--- src/rtl/prime_ctrl_pkg.sv ---
// prime_ctrl_pkg: shared state encoding and datapath width for the prime tester controller and datapath
package prime_ctrl_pkg;
  localparam int DW = 16;
  typedef enum logic [3:0] {
    IDLE, CLR, LOAD, INIT, CHKDIV, REMINIT, REMLOOP, CHKREM, NOTP, DONE
  } state_t;
endpackage

--- src/rtl/prime_ctrl.sv ---
// prime_ctrl: trial-division primality FSM; takes start + datapath status, drives datapath clear/load enables/selects, busy and done
module prime_ctrl
  import prime_ctrl_pkg::*;
(
  input  logic clk,
  input  logic rst,
  input  logic start,
  input  logic n_lt2,
  input  logic div_gt_half,
  input  logic rem_lt_div,
  input  logic rem_zero,
  output logic dprst,
  output logic nc,
  output logic divc,
  output logic tmp1c,
  output logic tmp2c,
  output logic resc,
  output logic div_sel,
  output logic tmp1_sel,
  output logic busy,
  output logic done
);
  state_t state, nxt;
  always_ff @(posedge clk) state <= rst ? IDLE : nxt;
  always_comb begin
    nxt = state;
    case (state)
      IDLE:    nxt = start ? CLR : IDLE;
      CLR:     nxt = LOAD;
      LOAD:    nxt = INIT;
      INIT:    nxt = n_lt2 ? NOTP : CHKDIV;
      CHKDIV:  nxt = div_gt_half ? DONE : REMINIT;
      REMINIT: nxt = REMLOOP;
      REMLOOP: nxt = rem_lt_div ? CHKREM : REMLOOP;
      CHKREM:  nxt = rem_zero ? NOTP : CHKDIV;
      NOTP:    nxt = DONE;
      DONE:    nxt = IDLE;
      default: nxt = IDLE;
    endcase
  end
  always_comb begin
    dprst    = state == CLR;
    nc       = state == LOAD;
    tmp2c    = state == INIT;
    div_sel  = state == CHKREM && !rem_zero;
    divc     = tmp2c || div_sel;
    tmp1_sel = state == REMLOOP && !rem_lt_div;
    tmp1c    = state == REMINIT || tmp1_sel;
    resc     = state == NOTP;
    done     = state == DONE;
    busy     = state != IDLE;
  end
endmodule

--- config.mk ---
export PLATFORM = ihp-sg13g2
export DESIGN_NAME = prime_ctrl
export DESIGN_NICKNAME = d
export VERILOG_FILES = /design/src/rtl/prime_ctrl_pkg.sv /design/src/rtl/prime_ctrl.sv
export SDC_FILE = /design/constraint.sdc
export NUM_CORES = 1
export LEC_CHECK = 0
export BUFFER_PORTS_ARGS = -buffer_cell sg13g2_buf_2
export CAP_MARGIN = 20
export CELL_PAD_IN_SITES_DETAIL_PLACEMENT = 1
export CELL_PAD_IN_SITES_GLOBAL_PLACEMENT = 1
export CORE_AREA = 20 20 83 86
export CTS_CLUSTER_DIAMETER = 60
export CTS_CLUSTER_SIZE = 6
export DETAILED_ROUTE_END_ITERATION = 6
export DIE_AREA = 0 0 103 106
export GPL_TIMING_DRIVEN = 0
export PLACE_DENSITY_LB_ADDON = 0.3
export RECOVER_POWER = 25
export SLEW_MARGIN = 20
export SYNTH_ARGS = -nofsm -noshare
export SYNTH_HDL_FRONTEND = slang
export SYNTH_SLANG_ARGS = --single-unit
export TNS_END_PERCENT = 1
--- constraint.sdc ---
create_clock -name clk -period 1 [get_ports clk]
set_clock_uncertainty 0.2 [all_clocks]
set_input_delay 0.2 -clock clk [delete_from_list [all_inputs] [get_ports clk]]
set_output_delay 0.2 -clock clk [all_outputs]
set_load 0.01 [all_outputs]
Word level (Yosys, flattened, before mapping)
Cells that the tools add are included.
Widths: inputs -> output; s select.

operators by class
  multiplexer cells = 6
  reductions and logical operators = 8
  equality and inequality tests = 9

operators with widths
  kind                number
  $pmux 4 s9          1
  $eq 4x3->1 const B  4
  $mux 4              3
  $eq 4x2->1 const B  2
  $eq 4x4->1 const B  2
  $eq 4x1->1 const B  1
  $logic_not 4->1     1
  $reduce_bool 4->1   1
  $logic_and 1x1->1   2
  $logic_not 1->1     2
  $logic_or 1x1->1    2
  $mux 1              2

word-level totals
  output and inout port bits = 10
  bits of input ports = 7
  flip-flop bits (word level) = 4

Longest topological paths before layout
Gate-level depths: netlist of run 1.

  depth after elaboration = 3
  mapped depth = 5
  depth with buffers taken out = 4

Worst setup path after synthesis of run 1
No wires, ideal clock.

  path kind = reg-to-output
  from = register state[2]
  to = output divc
  data arrival time = 0.635 ns
  cell stages (with the launch flop) = 4
  slack = -0.035 ns
  data required time = 0.600 ns
  cells stage by stage = dfrbpq_1 > or2_2 > nor2_1 > or2_1

RTL lines
  item                    RTL line          text
  from (decl)             prime_ctrl.sv:23  state_t state, nxt;
  from (signal assigned)  prime_ctrl.sv:24  always_ff @(posedge clk) state <= rst ? IDLE : nxt;
  $eq 4x2->1              prime_ctrl.sv:44  tmp2c = state == INIT;
  net tmp2c               prime_ctrl.sv:16  output logic tmp2c,
  $logic_or 1x1->1        prime_ctrl.sv:46  divc = tmp2c || div_sel;
  to (decl)               prime_ctrl.sv:14  output logic divc,

The timed path passes the listed nets, and every way through them passes these cells.

Worst setup path after layout of run 1
  from = register state[0]
  to = output tmp1c

between the ends
  longest elaborated chain between the ends = 3

ends and longest elaborated chain
  item                  RTL line          text
  $eq 4x3->1            prime_ctrl.sv:47  tmp1_sel = state == REMLOOP && !rem_lt_div;
  $logic_and 1x1->1     prime_ctrl.sv:47
  $logic_or 1x1->1 (*)  prime_ctrl.sv:48  tmp1c = state == REMINIT || tmp1_sel;
  to (decl)             prime_ctrl.sv:15  output logic tmp1c,

Mark *: on every way between the ends. The rest lies on a longest branch, timed or not.

==> results of run 1 <==
==> through the flow <==
step | TNS [ns] | util (%) | area, sq um | total power, W | hold slack, ns
2_1_floorplan | -0.004328 | - | 707.6 | 0.0003053 | 0.08122
3_3_place_gp | -0.3312 | 22.60 | 852.8 | 0.0003415 | 0.1691
3_5_place_dp | -2.453 | 23.17 | 874.5 | 0.0003454 | 0.1704
4_1_cts | -1.910 | 26.25 | 990.7 | 0.0004621 | 0.02946
5_1_grt | -2.364 | 28.08 | 1060 | 0.0004972 | 0.02941
6_report | -1.618 | 28.08 | 1060 | 0.0004673 | 0.03285
==> cell families after synthesis <==
kind of cell / after synthesis / synth area share, %
compound gates: 9 / 12.57
buf+inv: 3 / 9.091
flops: 4 / 28.88
other cells: 1 / 1.070
simple gates: 31 / 48.40
==> repair_timing <==
item	CTS	global route
endpoints found under the setup margin	14	13
pin swaps	5	4
setup buffers	8	7
gates resized for setup	12	9
hold buffers	0	0
==> layout by cell type (no fill, tap or decap), types with 2 or more instances in the layout <==
| cell type | synthesis | routed |
|---|---|---|
| nor2b_1 | 2 | 2 |
| nand3_1 | 2 | 2 |
| nand2b_2 | 3 | 3 |
| buf_1 | 0 | 11 |
| dfrbpq_2 | 0 | 4 |
| nor2_2 | 2 | 5 |
| o21ai_1 | 5 | 5 |
| and2_1 | 2 | 2 |
| nor2_1 | 5 | 2 |
| nand2_2 | 2 | 2 |
| tiehi | 1 | 4 |
| nor3_2 | 4 | 5 |
| buf_2 | 0 | 22 |
| or2_1 | 3 | 3 |
| a21oi_1 | 3 | 2 |
==> per-layer routing <==
| metal | GRT usage [%] | wire, um | vias up |
|---|---|---|---|
| Metal3 | 4.773 | 891 | 0 |
| Metal2 | 5.425 | 1031 | 178 |
| Metal5 | 0 | 0 | - |
| Metal4 | 0 | 0 | 0 |
| Metal1 | - | - | 237 |
==> cell usage after synthesis (all sizes together) <==
master,instances,area [sq um]
nand4,1,10.89
a21o,1,12.70
nand2,3,29.03
nor4,1,10.89
nor3,5,74.39
tiehi,1,7.258
nand2b,4,52.62
o21ai,5,45.36
inv,2,16.33
nor2b,2,18.14
nand3,2,18.14
and2,2,18.14
nor2,7,58.06
dfrbpq,4,196.0
buf,1,45.36
a21oi,3,27.22
or2,4,38.10
==> worst max-delay path, stage by stage, from the launching register on <==
cell,delay [ns]
dfrbpq_2,0.23
nand2b_2,0.13
o21ai_1,0.09
nor2b_1,0.12
buf_2,0.09
==> worst min-delay path by stage <==
stage,depth (start not counted),startpoint,to,slack [ns]
finish,2,rst,state[3]$_SDFF_PP0_,0.03
global route,2,rst,state[3]$_SDFF_PP0_,0.03
CTS,2,rst,state[3]$_SDFF_PP0_,0.03
detailed placement,2,rst,state[3]$_SDFF_PP0_,0.17
global placement,2,rst,state[3]$_SDFF_PP0_,0.17
floorplan,1,rst,state[3]$_SDFF_PP0_,0.08
==> final cells by class <==
class / count / area share [%]
tie cells: 4 / 2.740
flip-flops and latches: 4 / 19.18
repair buffers: 33 / 31.68
clock buffers: 3 / 2.568
inverters: 2 / 1.541
multi-input cells: 40 / 42.29
==> power breakdown <==
| group | internal [W] | switching, W | total [W] |
|---|---|---|---|
| Clock | 0.0000585 | 0.0000415 | 0.000100 |
| Sequential | 0.000231 | 0.00000943 | 0.000240 |
| Combinational | 0.0000683 | 0.0000588 | 0.000127 |
==> summary.md, run 1 <==
| Metric | Value |
|---|---|
| DRT Pass-1 Iters | 2 |
| First-pass GRT wire length | 2.908 mm |
| Initial antenna violation count | 0 |
| Gr usage total | 2.533% |
| Area of the die | ~11,000 sq um |
| Max Freq | ~840 MHz |
| Final Setup Violations | 12 |
| Multi-input gate area | approximately 450 sq um |
| Max Cap Viol | 0 |
| Clock tree buffer depth | 2 |
| WP data required | about 0.60 ns |
| Clock transition at path regs | approximately 0.03 ns |
| GP Congestion | 0.5223 |
| Antenna cells | 0 |
| Final wirelength | 1.922 mm |
| P_leak | 168.1 nW |
| Max FFs per register | 4 |
| Vias/cell | 4.826 |
| CP Class | reg2out |
| Hold Path Class | in2reg |
| Sequential area share after synthesis | 28.88% |
| Worst reg-to-reg setup slack | -0.04 ns |
| Starting density of the core | around 18% |
| Sequential Area | 203.2 sq um |
| Status | finished with violations |
| DP HPWL | about 1.4 mm |
| Mapped cell area | 678.6 sq um |
| Min cycle time layout | 1.187 ns |
| Yosys warns | 1 |
| Violated checks | setup timing |
| Crit end category | output port |
| Ports | 17 |
| Max-slew headroom | 95.65% |
| Synthesized netlist cell count | 48 |
| CORE AREA | 3774 sq um |
| H-tree depth | 1 |
| #FFs+latches synth | 4 |
| Fin. Hold Viols | 0 |
| Max VDD drop | 2384 uV |
| GRT Residual Overflow | 0 |
| Max-fanout violation count | 0 |
| Clock Tree Root | buf_2 |
| Critical Path AT | 0.79 ns |
| DRC Markers | 0 |
| Synth-to-Final Area Change | 56.15% |
| Max Slew Vio Count | 0 |
| Vias in the first global route | 459 |
| Reg2reg end | state[0]$_SDFF_PP0_ |
| Critical Path Source | state[0]$_SDFF_PP0_ |
| Largest net degree at the start of global routing | 9 |
| Critical Path Fanout Max | 8 |
| Final Net Count | 95 |
| Drt wl/cell | 22.35 um |
| CTS tree | built |
| Finished Layout Cells | 86 |
| Antenna-violating nets left | 0 |
| Avg Inst Size Synth | 14.14 sq um |
| Crit path capture | tmp1c |
| First DRT Iteration DRCs | 17 |
| Final worst setup slack | -0.1872 ns |
| Share of layout cells above drive strength 1 | 55.81% |
| Cell variety after synth | 23 |
| Period utilization | 118.7% |
| Startpoint types | flop |
| Fillers | roughly 300 |
| CTS Buf Count | 3 |
| Setup WS pre-CTS | -0.3273 ns |
| Worst-Margin Slew | 0.1090 ns |
| Unrepaired setup endpoints after global routing | true |
| RR Startpoint | state[2]$_SDFF_PP0_ |
| Well Taps | 0 |
| Power per cell area | between 400 and 500 nW/um^2 |
| Reg2Reg Depth | 6 |
| Die extent in x | about 100 um |
| Post-Place Cells | 70 |
| Row cnt | 16 |
| Input/output buffers | 16 |
| # clock sinks | 4 |
| Biggest regs | state x4 |
| Worst skew pair latency | 0.13 ns |
| Chip Height | 106 um |
| Via count | about 420 |
| Most flops, register | state |
(Power assumes the default switching activity.)
==> run 2, diff against run 1 <==
==> constraint.sdc (replaced) <==
create_clock -name clk -period 1.15 [get_ports clk]
set_clock_uncertainty 0.2 [all_clocks]
set_input_delay 0.23 -clock clk [delete_from_list [all_inputs] [get_ports clk]]
set_output_delay 0.23 -clock clk [all_outputs]
set_load 0.01 [all_outputs]
==> run 2 against run 1 <==
  * Final area rose by 3.3%
  * Die area did not move
  * Clock power fell by 17%
  * The run still ends with setup timing unresolved
  * Flip-flop and latch count did not move
  * Highest routed layer unchanged
  * Via count rose by 5.3%
  * Sequential power fell by 14%
  * Largest cell class unchanged
  * Non-clock buffer count rose by 7
==> summary.md, run 2 (same netlist as run 1, synthesis figures left out) <==
| Metric | Value |
|---|---|
| Final Util | 28.99% (was 28.08%) |
| Finished Layout Cells | 93 (was 86) |
| Most common cell after layout, fill and taps aside | buf_2 (unchanged) |
| Fin. Hold Viols | 0 (unchanged) |
| Crit end category | output port (unchanged) |
| Largest net degree at the start of global routing | 9 (unchanged) |
| GP Congestion | 0.4876 (was 0.5223) |
| Well Taps | 0 (unchanged) |
| Fillers | 306 (was 295) |
| First-pass GRT wire length | 2.872 mm (was 2.908 mm) |
| CORE AREA | 3774 sq um (unchanged) |
| WP data required | 0.72 ns (was 0.60 ns) |
| Power per cell area | 371.8 nW/um^2 (was 441.0 nW/um^2) |
| CP delay by family, top | buffers and inverters (was simple AND/OR/NAND/NOR gates) |
| GRT Residual Overflow | 0 (unchanged) |
| Post-Place Cells | 70 (unchanged) |
| # clock sinks | 4 (unchanged) |
| Ports | 17 (unchanged) |
| P_leak | 162.9 nW (was 168.1 nW) |
| CP peak stage delay | 0.19 ns (was 0.23 ns) |
| CTS tree | built (unchanged) |
| WP buf/inv | 3 (was 1) |
| Max-slew headroom | 95.06% (was 95.65%) |
| Total power | 0.0004067 W (was 0.0004673 W) |
| Max FFs per register | 4 (unchanged) |
| DP HPWL | 1.444 mm (was 1.392 mm) |
| Max Freq | 812.8 MHz |
| Biggest regs | state x4 (unchanged) |
| Via count | 437 (was 415) |
| Antenna cells | 0 (unchanged) |
| Antenna-violating nets left | 0 (unchanged) |
| Critical Path Fanout Max | 6 (was 8) |
| Row cnt | 16 (unchanged) |
| Clock Tree Root | buf_2 (unchanged) |
| Max Cap Viol | 0 (unchanged) |
| Final Net Count | 102 (was 95) |
| Drt wl/cell | 20.91 um (was 22.35 um) |
| Min cycle time layout | 1.230 ns |
| Max-fanout violation count | 0 (unchanged) |
| Violated checks | setup timing (unchanged) |
| Unrepaired setup endpoints after global routing | true (unchanged) |
| Synth-to-Final Area Change | 61.23% (was 56.15%) |
| Initial antenna violation count | 0 (unchanged) |
| Max Slew Vio Count | 0 (unchanged) |
| Final Setup Violations | 7 (was 12) |
| H-tree depth | 1 (unchanged) |
| Clock tree buffer depth | 2 (unchanged) |
| Worst-Margin Slew | 0.1239 ns (was 0.1090 ns) |
| Area of the die | 10,920 sq um (unchanged) |
| DRC Markers | 0 (unchanged) |
| Final worst setup slack | -0.08033 ns (was -0.1872 ns) |
| DRT Pass-1 Iters | 2 (unchanged) |
| Startpoint types | flop (unchanged) |
| Critical Path, Cell by Cell | buf_8, or2_2, buf_1, nand2b_1, buf_2 (was nand2b_2, o21ai_1, nor2b_1, buf_2) |
| Input/output buffers | 16 (unchanged) |
| Chip Height | 106 um (unchanged) |
| Starting density of the core | 17.98% (unchanged) |
| Worst path slowest cell | dfrbpq_2 (unchanged) |
| Hold Path Class | in2reg (unchanged) |
| Critical Path AT | 0.80 ns (was 0.79 ns) |
| Vias/cell | 4.699 (was 4.826) |
| Period utilization | 107.0% |
| Vias in the first global route | 465 (was 459) |
| Status | finished with violations (unchanged) |
| Die extent in x | 103 um (unchanged) |
| CP Class | reg2out (unchanged) |
| Final wirelength | 1.945 mm (was 1.922 mm) |
| Commonest non-fill, non-tap cells in the layout | buf_2 (24), buf_1 (17), nor2_2 (6) (was buf_2 (22), buf_1 (11), nor2_2 (5), nor3_2 (5), o21ai_1 (5)) |
| CTS Buf Count | 3 (unchanged) |
| Clock transition at path regs | 0.03 ns (about the same) |
| Worst skew pair latency | 0.13 ns (about the same) |
| Max VDD drop | 2376 uV (was 2384 uV) |
| Gr usage total | 2.428% (was 2.533%) |
| First DRT Iteration DRCs | 28 (was 17) |
| # hold bufs at CTS | 0 (unchanged) |
| Share of layout cells above drive strength 1 | 51.61% (was 55.81%) |
| Most flops, register | state (unchanged) |
==> run 2: cell types whose count changed in the layout (fill, tap and decap cells not counted), sizes merged <==
| cell | before | now |
|---|---|---|
| buf | 36 | 43 |
==> run 2: cell type report <==
class                      instances  area (sq um)  area share (%)
clock buffer                       3         27.22           2.488
inverter                           2         16.33           1.493
multi-input combinational         40         435.5           39.80
sequential                         4         203.2           18.57
tie                                4         29.03           2.653
timing repair buffer              40         382.8           34.99
==> run 2: final timing paths <==
path / depth (start not counted) / start / slack (ns) / to
setup / recovery: 5 / state[2]$_SDFF_PP0_ / -0.08 / busy
hold / removal: 2 / rst / 0.08 / state[3]$_SDFF_PP0_
setup reg to reg: 6 / state[2]$_SDFF_PP0_ / 0.13 / state[0]$_SDFF_PP0_
hold reg to reg: 2 / state[3]$_SDFF_PP0_ / 0.19 / state[0]$_SDFF_PP0_
==> run 2: per-layer routing <==
| layer | up-vias | GRT usage [%] | wire length, um |
|---|---|---|---|
| Metal1 | 252 | - | - |
| Metal2 | 185 | 6.161 | 1144 |
| Metal3 | 0 | 3.884 | 800 |
| Metal4 | 0 | 0 | 0 |
| Metal5 | - | 0 | 0 |
==> run 2: what timing repair did <==
item,in CTS,in global routing
pin swaps,4,2
cloned,0,0
endpoints found under the setup margin,12,10
gates resized for setup,15,8
setup buffers,12,10
==> run 2: metrics by stage <==
step / hold WS (ns) / setup WS, ns / cell area (sq um) / setup TNS (ns)
3_5_place_dp: 0.1305 / -0.2101 / 867.3 / -1.148
2_1_floorplan: 0.1112 / 0.08537 / 700.4 / 0
3_3_place_gp: 0.2122 / -0.02773 / 845.5 / -0.02773
6_report: 0.08003 / -0.08033 / 1094 / -0.3616
5_1_grt: 0.08544 / -0.1337 / 1094 / -0.8305
4_1_cts: 0.06605 / -0.1050 / 1014 / -0.6247
==> run 2: power by group <==
group / internal, W / switching [W] / total (W)
clock: 0.0000508 / 0.0000320 / 0.0000829
combinational: 0.0000639 / 0.0000532 / 0.000117
sequential: 0.000201 / 0.00000618 / 0.000207
total: 0.000315 / 0.0000913 / 0.000407
==> run 2: worst reg2reg max path, stage delays in order (launching register included) <==
cell and delay, ns:
dfrbpq_2 0.19, buf_8 0.08, or2_2 0.10, buf_1 0.09
nor3_2 0.03, nor4_1 0.11, and2_1 0.11
==> run 3, diff against run 2 <==
--- a/config.mk
+++ b/config.mk
@@ -17,6 +17,7 @@
 export GPL_TIMING_DRIVEN = 0
 export PLACE_DENSITY_LB_ADDON = 0.3
 export RECOVER_POWER = 25
+export SKIP_LAST_GASP = 1
 export SLEW_MARGIN = 20
 export SYNTH_ARGS = -nofsm -noshare
 export SYNTH_HDL_FRONTEND = slang
==> run 3 against run 2 <==
  * The run still ends with setup timing unresolved
  * First-iteration DRC count down 43%
  * Total power shrank 1.7%
  * Final area down 3.0%
  * Count of clock-buffer cells in the layout unchanged
  * Worst setup slack about the same
  * Flip-flop and latch count unchanged
  * Critical endpoint unchanged
==> summary.md, run 3 (same netlist as run 1, synthesis figures left out) <==
| Metric | Value |
|---|---|
| Status | finished with violations (unchanged) |
| Violated checks | setup timing (unchanged) |
| Most common cell after layout, fill and taps aside | buf_2 (unchanged) |
| CP Class | reg2out (unchanged) |
| H-tree depth | 1 (unchanged) |
| Unrepaired setup endpoints after global routing | true (unchanged) |
| Final worst setup slack | -0.08012 ns (was -0.08033 ns) |
| Final Util | 28.13% (was 28.99%) |
| Critical Path, Cell by Cell | buf_8, or2_2, buf_1, nand2b_1, buf_2 (unchanged) |
| GRT Residual Overflow | 0 (unchanged) |
| Clock tree buffer depth | 2 (unchanged) |
| Clock Tree Root | buf_2 (unchanged) |
| Switching pwr | 0.00008926 W (was 0.00009134 W) |
| Drt wl/cell | 20.97 um (was 20.91 um) |
| Sw Share | 22.32% (was 22.46%) |
| Sequential power share | 51.6% (was 50.8%) |
| Crit end category | output port (unchanged) |
| CP delay by family, top | buffers and inverters (unchanged) |
| Max Freq | 812.9 MHz (was 812.8 MHz) |
| Synth-to-Final Area Change | 56.42% (was 61.23%) |
| Pint | 0.0003105 W (was 0.0003152 W) |
| P_leak | 164.3 nW (was 162.9 nW) |
| Hold_ws | 0.08297 ns (was 0.08003 ns) |
| Commonest non-fill, non-tap cells in the layout | buf_2 (21), buf_1 (18), nor2_2 (5), o21ai_1 (5) (was buf_2 (24), buf_1 (17), nor2_2 (6)) |
| DP HPWL | 1.444 mm (unchanged) |
| Max Cap Viol | 0 (unchanged) |
| Max-fanout violation count | 0 (unchanged) |
| # hold bufs at CTS | 0 (unchanged) |
| CORE AREA | 3774 sq um (unchanged) |
| Starting density of the core | 17.98% (unchanged) |
| Vias in the first global route | 464 (was 465) |
| Max Slew Vio Count | 0 (unchanged) |
| Max VDD drop | 2376 uV (about the same) |
| Final Net Count | 100 (was 102) |
| Hold Path Class | in2reg (unchanged) |
| DRC Markers | 0 (unchanged) |
| Clock transition at path regs | 0.03 ns (about the same) |
| Worst skew pair latency | 0.13 ns (about the same) |
| GP Congestion | 0.4876 (unchanged) |
| CTS Buf Count | 3 (unchanged) |
| Via count | 427 (was 437) |
| Total power | 0.0003999 W (was 0.0004067 W) |
| WP data required | 0.72 ns (about the same) |
| Ports | 17 (unchanged) |
| Worst-Margin Slew | 0.1309 ns (was 0.1239 ns) |
| Input/output buffers | 16 (unchanged) |
| Critical Path AT | 0.80 ns (about the same) |
| First DRT Iteration DRCs | 16 (was 28) |
| CP peak stage delay | 0.19 ns (about the same) |
| Fin. Hold Viols | 0 (unchanged) |
| Chip Height | 106 um (unchanged) |
| Min cycle time layout | 1.230 ns (about the same) |
| Max-slew headroom | 94.78% (was 95.06%) |
| Final Setup Violations | 8 (was 7) |
| Initial antenna violation count | 0 (unchanged) |
| Most flops, register | state (unchanged) |
| WP buf/inv | 3 (unchanged) |
| Startpoint types | flop (unchanged) |
| Vias/cell | 4.692 (was 4.699) |
| Comb pwr share | 27.6% (was 28.8%) |
| Largest net degree at the start of global routing | 9 (unchanged) |
| Max FFs per register | 4 (unchanged) |
| # clock sinks | 4 (unchanged) |
| Worst path slowest cell | dfrbpq_2 (unchanged) |
| Share of layout cells above drive strength 1 | 46.15% (was 51.61%) |
| Row cnt | 16 (unchanged) |
| Well Taps | 0 (unchanged) |
| Die extent in x | 103 um (unchanged) |
| Antenna cells | 0 (unchanged) |
| Critical Path Fanout Max | 6 (unchanged) |
| Antenna-violating nets left | 0 (unchanged) |
| Period utilization | 107.0% (about the same) |
| Setup WS pre-CTS | -0.2101 ns (unchanged) |
| Biggest regs | state x4 (unchanged) |
| Power per cell area | 376.7 nW/um^2 (was 371.8 nW/um^2) |
| Clock power frac | 20.7% (was 20.4%) |
| First-pass GRT wire length | 2.858 mm (was 2.872 mm) |
| Final wirelength | 1.908 mm (was 1.945 mm) |
| Fillers | 308 (was 306) |
| DRT Pass-1 Iters | 2 (unchanged) |
| Gr usage total | 2.418% (was 2.428%) |
| CTS tree | built (unchanged) |
| Area of the die | 10,920 sq um (unchanged) |
==> run 3: cell count changes in the layout (fill, tap and decap cells not counted), sizes merged <==
| cell | change |
|---|---|
| buf | -2 |
==> run 3: routing by layer <==
metal / global-route usage (%) / routed length, um / vias up
Metal2: 6.161 / 1109 / 179
Metal3: 3.851 / 799 / 0
Metal4: 0 / 0 / 0
Metal1: - / - / 248
Metal5: 0 / 0 / -
==> run 3: worst paths after layout <==
check / start / end / slack, ns / depth (start not counted)
worst max-delay path: state[2]$_SDFF_PP0_ / busy / -0.08 / 5
worst max register to register: state[3]$_SDFF_PP0_ / state[3]$_SDFF_PP0_ / 0.10 / 5
worst min register to register: state[0]$_SDFF_PP0_ / state[0]$_SDFF_PP0_ / 0.23 / 3
worst min-delay path: rst / state[3]$_SDFF_PP0_ / 0.08 / 2
==> run 3: power by group through the flow <==
stage                     registers [W]  clock network, W  logic (W)
after floorplan                0.000207                 0  0.0000559
after global placement         0.000210                 0  0.0000848
after detailed placement       0.000204                 0  0.0000942
after CTS                      0.000206         0.0000855   0.000112
after global routing           0.000207         0.0000949   0.000122
final                          0.000206         0.0000829   0.000111
==> run 3: final cells by class <==
cell class | count | area (sq um) | area share [%]
Sequential cell | 4 | 201.4 | 18.97
Multi-Input combinational cell | 40 | 424.6 | 40.00
Tie cell | 4 | 29.03 | 2.735
Timing Repair Buffer | 38 | 362.9 | 34.19
Inverter | 2 | 16.33 | 1.538
Clock buffer | 3 | 27.22 | 2.564
==> run 3: worst reg2reg max path: cells and delay by family (launching register included) <==
family	cells	stage delay, ns
compound gates	2	0.18
buf+inv	1	0.09
flops	1	0.23
simple gates	2	0.22
==> run 3: repair_timing <==
item	CTS	global route
pin swaps	3	2
cloned	0	0
endpoints found under the setup margin	12	10
setup buffers	12	8
gates resized for setup	11	6
==> run 3: metrics by stage <==
step,instance area (sq um),cells,TNS (ns)
after floorplan,700.4,51,0
final,1061,91,-0.4412
after global placement,845.5,67,-0.02773
after detailed placement,867.3,70,-1.148
after CTS,1003,84,-0.6972
after global routing,1061,91,-0.9201
